**src/rtl/aes_key_expand_128.sv**
```systemverilog
// Iterative AES-128 key schedule: accepts one cipher key, produces one round key per
// clock into an 11-entry register file that the cipher core reads by round index.
module aes_key_expand_128 #(
    parameter int NUM_ROUNDS = 10
) (
    input  logic         clk,
    input  logic         rst,
    input  logic [127:0] key_in,
    input  logic         key_valid,
    output logic         key_ready,
    input  logic [3:0]   rk_idx,
    output logic [127:0] rk_out,
    output logic         keys_valid,
    output logic         busy
);

    typedef enum logic [1:0] {IDLE, EXPAND, DONE} state_t;

    localparam logic [3:0] LAST_ROUND = 4'(NUM_ROUNDS);

    // Byte 0x00 sits in the top byte, so entry x lives at bit offset 8*(255-x) = {~x, 3'b000}.
    localparam logic [2047:0] SBOX = {
        128'h637c777bf26b6fc53001672bfed7ab76, 128'hca82c97dfa5947f0add4a2af9ca472c0,
        128'hb7fd9326363ff7cc34a5e5f171d83115, 128'h04c723c31896059a071280e2eb27b275,
        128'h09832c1a1b6e5aa0523bd6b329e32f84, 128'h53d100ed20fcb15b6acbbe394a4c58cf,
        128'hd0efaafb434d338545f9027f503c9fa8, 128'h51a3408f929d38f5bcb6da2110fff3d2,
        128'hcd0c13ec5f974417c4a77e3d645d1973, 128'h60814fdc222a908846eeb814de5e0bdb,
        128'he0323a0a4906245cc2d3ac629195e479, 128'he7c8376d8dd54ea96c56f4ea657aae08,
        128'hba78252e1ca6b4c6e8dd741f4bbd8b8a, 128'h703eb5664803f60e613557b986c11d9e,
        128'he1f8981169d98e949b1e87e9ce5528df, 128'h8ca1890dbfe6426841992d0fb054bb16
    };

    state_t         r_state;
    logic [3:0]     r_round;
    logic [127:0]   r_cur;
    logic [127:0]   r_rk [0:NUM_ROUNDS];
    logic           r_keys_valid;
    logic           r_busy;

    logic [31:0]    w_temp;
    logic [31:0]    w_w0, w_w1, w_w2, w_w3;
    logic [127:0]   w_next;

    function automatic logic [7:0] sbox(input logic [7:0] x);
        return SBOX[{~x, 3'b000} +: 8];
    endfunction

    function automatic logic [31:0] sub_word(input logic [31:0] w);
        return {sbox(w[31:24]), sbox(w[23:16]), sbox(w[15:8]), sbox(w[7:0])};
    endfunction

    function automatic logic [7:0] rcon(input logic [3:0] r);
        case (r)
            4'd1:    return 8'h01;
            4'd2:    return 8'h02;
            4'd3:    return 8'h04;
            4'd4:    return 8'h08;
            4'd5:    return 8'h10;
            4'd6:    return 8'h20;
            4'd7:    return 8'h40;
            4'd8:    return 8'h80;
            4'd9:    return 8'h1b;
            4'd10:   return 8'h36;
            default: return 8'h00;
        endcase
    endfunction

    // r_cur mirrors rk[r-1], so the round logic never goes through the read mux.
    always_comb begin
        w_temp = sub_word({r_cur[23:0], r_cur[31:24]}) ^ {rcon(r_round), 24'h0};
        w_w0   = r_cur[127:96] ^ w_temp;
        w_w1   = r_cur[95:64]  ^ w_w0;
        w_w2   = r_cur[63:32]  ^ w_w1;
        w_w3   = r_cur[31:0]   ^ w_w2;
        w_next = {w_w0, w_w1, w_w2, w_w3};
    end

    // NOTE: the round-key file is reset explicitly because consumers observe it
    // directly and must read zeros after reset, so it cannot map to a RAM macro.
    always_ff @(posedge clk or posedge rst) begin
        if (rst) begin
            r_state      <= IDLE;
            r_round      <= '0;
            r_cur        <= '0;
            r_keys_valid <= 1'b0;
            r_busy       <= 1'b0;
            for (int i = 0; i <= NUM_ROUNDS; i++) r_rk[i] <= '0;
        end else begin
            // NOTE: non-blocking assignments keep every register sampling pre-edge values.
            case (r_state)
                IDLE, DONE: begin
                    if (key_valid) begin
                        r_rk[0]      <= key_in;
                        r_cur        <= key_in;
                        r_round      <= 4'd1;
                        r_state      <= EXPAND;
                        r_keys_valid <= 1'b0;
                        r_busy       <= 1'b1;
                    end
                end
                EXPAND: begin
                    r_rk[r_round] <= w_next;
                    r_cur         <= w_next;
                    r_round       <= r_round + 4'd1;
                    if (r_round == LAST_ROUND) begin
                        r_state      <= DONE;
                        r_keys_valid <= 1'b1;
                        r_busy       <= 1'b0;
                    end
                end
                default: r_state <= IDLE;
            endcase
        end
    end

    // NOTE: rk_out gets a default before the conditional so no latch is inferred.
    always_comb begin
        rk_out = '0;
        if (rk_idx <= LAST_ROUND) rk_out = r_rk[rk_idx];
    end

    assign key_ready  = (r_state != EXPAND);
    assign keys_valid = r_keys_valid;
    assign busy       = r_busy;

endmodule
```
**config.mk**
```make
export PLATFORM = asap7
export DESIGN_NAME = aes_key_expand_128
export DESIGN_NICKNAME = d
export VERILOG_FILES = /design/src/rtl/aes_key_expand_128.sv
export SDC_FILE = /design/constraint.sdc
export NUM_CORES = 2
export LEC_CHECK = 0
export ABC_AREA = 1
export BUFFER_PORTS_ARGS = -buffer_cell BUFx2_ASAP7_75t_R
export CAP_MARGIN = 5
export CORE_ASPECT_RATIO = 2
export CORE_MARGIN = 1.5
export CORE_UTILIZATION = 58
export CORNER = BC
export CTS_CLUSTER_DIAMETER = 30
export CTS_CLUSTER_SIZE = 14
export DETAILED_ROUTE_END_ITERATION = 8
export GPL_TIMING_DRIVEN = 0
export HOLD_SLACK_MARGIN = 3.0
export PLACE_DENSITY = 0.86
export SLEW_MARGIN = 20
export SYNTH_ARGS = -nofsm -noshare
export SYNTH_HDL_FRONTEND = slang
export SYNTH_SLANG_ARGS = --single-unit
export TNS_END_PERCENT = 30
```
**constraint.sdc**
```tcl
# times in ps, capacitances in fF
create_clock -name clk -period 7440 [get_ports clk]
set_input_delay 372 -clock clk [delete_from_list [all_inputs] [get_ports clk]]
set_output_delay 372 -clock clk [all_outputs]
set_load 0.5 [all_outputs]
```
==> run metrics <==
cell with the most instances after synthesis AO21x1; CTS tree done; Yosys top cell area share 38.90%; drt drc 0; slowest CP cell BUFx2; period utilization 13.54%; RSZ-0062 raised after global routing no; H-tree levels 3; wire per inst 4.038 um; Final Max Slew Viols 0; top cells by area, synth DFFASRHQNx1, AO21x1, AOI21x1; Buffers on Ports 263; Peak Freq 0.9930 GHz; placer congestion estimate 0.7859; WL final 56380 um; switching pwr 1466 uW; GR Overflow Total 0; Cells after Synth 11330; number of global-route vias before repair 109400; crit path from rk_idx[0]; Max Fanout on Critical Path 10; Post-Syn Area 1504 um2; clk slew on worst S/H paths 11 ps; Reg2Reg Setup Slack 6976 ps; Final ANT Viol Nets 0; Async S/R FF share, synth 100.0%; CP Capture Type output pin; critical path class in -> out; core area 2583 um2; critical path launch point type input port; hold path cells 1; Avg Synthesized Cell Area 0.1328 um2; final hold violation count 0; post-synth top area cell DFFASRHQNx1; Hold Path Class reg -> reg; Total GRT Usage 22.35%; r2r endpoint r_rk[53]$_DFFE_PP0P_; Antenna Cells 0; Power Density 1687 nW/um2; Worst setup endpoint rk_out[71]; cells on worst reg2reg path 17; M3 wire len 27700 um; maxcap violations 0; CP dominant cell by count BUFx2; post-CTS sizing 0; pin count of the biggest net entering global routing 51; DR iter-0 viols 3041; vias 125800; M2 WL 11240 um; Layout area overhead 11.41%; vias per cell 9.009; IO Pins 266; leakage power 0.8215 uW; Rows 266; Initial Utilization 58.25%; Seq/Total Area, Yosys 38.90%; Chip Height 75.02 um; Die ar. 2927 um2; WP data required 7068 ps; Sequential Power Share 22.6%; synth unique cells 41; r2r startpoint r_cur[10]$_DFFE_PP0P_; Skew-Pair Late Insertion Delay 98 ps; fraction of layout cells with a size suffix above 1 18.02%; Root Driver BUFx16f; Initial DRT Pass Iterations 6; die span in x 39.01 um; Post-DP HPWL 45860 um; Post-CTS Setup Repair Bufs 0; top cells by count, synth AO21x1, DFFASRHQNx1, NOR2x1; Comb power frac 65.4%; Hold WS 38.43 ps; global-route wire length before repair 76460 um; status finished clean; Int Power 1361 uW; M4 WL 9370 um; Clk pwr share 12.0%; FILL cells 12790; total CTS buffers 120; Arrival @ worst endpoint 635 ps; cts hold-fix bufs 0; crit path cell chain BUFx2 -> BUFx2 -> BUFx2 -> BUFx2 -> BUFx2 -> OA21x2 -> OAI22x1 -> BUFx2; Clock Skew 19.15 ps; clk sinks 1544; Primary FF master, synth DFFASRHQNx1; slew margin rel. 59.33%; CTS Buffer Depth 3; CP max stage delay 39 ps; min cycle time layout 1007 ps; switching share of power 51.84%; Peak VDD IR 0.7121 mV; Final Setup Violations 0; Yosys warnings 1; Least-Margin Pin Slew 130.1 ps; synthesized flop and latch total 1544; nets@finish 13430; setup TNS 0 ps
## kinds of logic after synthesis
group	count (synthesis)	synth area share, %
simple gates	3262	20.51
compound gates	4971	33.44
buf+inv	1534	6.963
other cells	1	0.002907
xor+xnor	17	0.1812
flops	1544	38.90
## placed cells by master, fill, tap and decap left out, types with 19 or more instances in the layout
cell type    instances
TIEHIx1           1544
BUFx3               72
BUFx16f             40
AND2x2             580
AND3x1             120
OR2x2               19
NOR3x1              42
OAI21x1            823
DFFASRHQNx1       1544
OR3x1               47
NOR2x1            1444
NOR2x2              39
INVx2               40
NAND2x1            718
NAND3x1            202
AO21x1            2579
OAI22x1             42
AO32x1              93
OA21x2             206
NAND2x2             45
BUFx6f              38
BUFx2             1064
BUFx24             119
AO21x2              42
AOI21x1           1170
INVx1              516
## power groups by stage
stage | clock, uW | sequential [uW] | combinational, uW
3_3_place_gp | 0 | 703 | 1770
5_1_grt | 345 | 644 | 1860
2_1_floorplan | 0 | 668 | 1450
3_5_place_dp | 0 | 640 | 1790
6_report | 340 | 639 | 1850
4_1_cts | 336 | 635 | 1790
## how the worst min path moves through the flow
stage                                        end                   start
final                      r_rk[844]$_DFFE_PP0P_   r_rk[844]$_DFFE_PP0P_
after global routing       r_rk[844]$_DFFE_PP0P_   r_rk[844]$_DFFE_PP0P_
after CTS                  r_rk[844]$_DFFE_PP0P_   r_rk[844]$_DFFE_PP0P_
after detailed placement   r_rk[844]$_DFFE_PP0P_   r_rk[844]$_DFFE_PP0P_
after global placement    r_rk[1228]$_DFFE_PP0P_  r_rk[1228]$_DFFE_PP0P_
after floorplan            r_rk[332]$_DFFE_PP0P_   r_rk[332]$_DFFE_PP0P_
## metrics by stage
stage	power (uW)	utilization [%]	cell area (um2)	setup WS [ps]	instances
after floorplan	2121	-	1572	4073	12870
after global placement	2472	62.35	1611	2976	13800
after detailed placement	2427	62.79	1622	6435	13840
after CTS	2764	64.89	1676	6435	13960
after global routing	2852	64.89	1676	6429	13960
final	2828	64.89	1676	6433	13960
## sequential cells by signal (all words and copies together), names as in the netlist
signal / flops
r_state: 2
r_round: 4
busy: 1
r_cur: 128
keys_valid: 1
r_rk: 1408
## routing by layer
layer	vias up	GRT usage, %	part of all wire [%]
M1	40470	-	-
M2	66650	37.36	20
M3	15330	47.00	49
M4	3172	7.162	17
M5	135	18.36	14
M6	33	0.008464	0.18
M7	-	0.3350	0.20
## critical path, delay by kind of cell
kind	cells	cell delay, ps
AOI/OAI and AO/OA	2	38
buffers and inverters	6	192
## final cells by class
cell class	instances	area, um2	area share [%]
buffer	961	78.48	4.683
clock buffer	120	52.37	3.125
clock inverter	6	1.954	0.1166
inverter	573	26.30	1.569
timing repair buffer	298	30.40	1.814
sequential	1544	585.3	34.92
tap	666	19.42	1.159
multi-input combinational	8250	814.3	48.59
tie	1544	67.53	4.029
No activity file was read; power rests on OpenSTA's default activity.
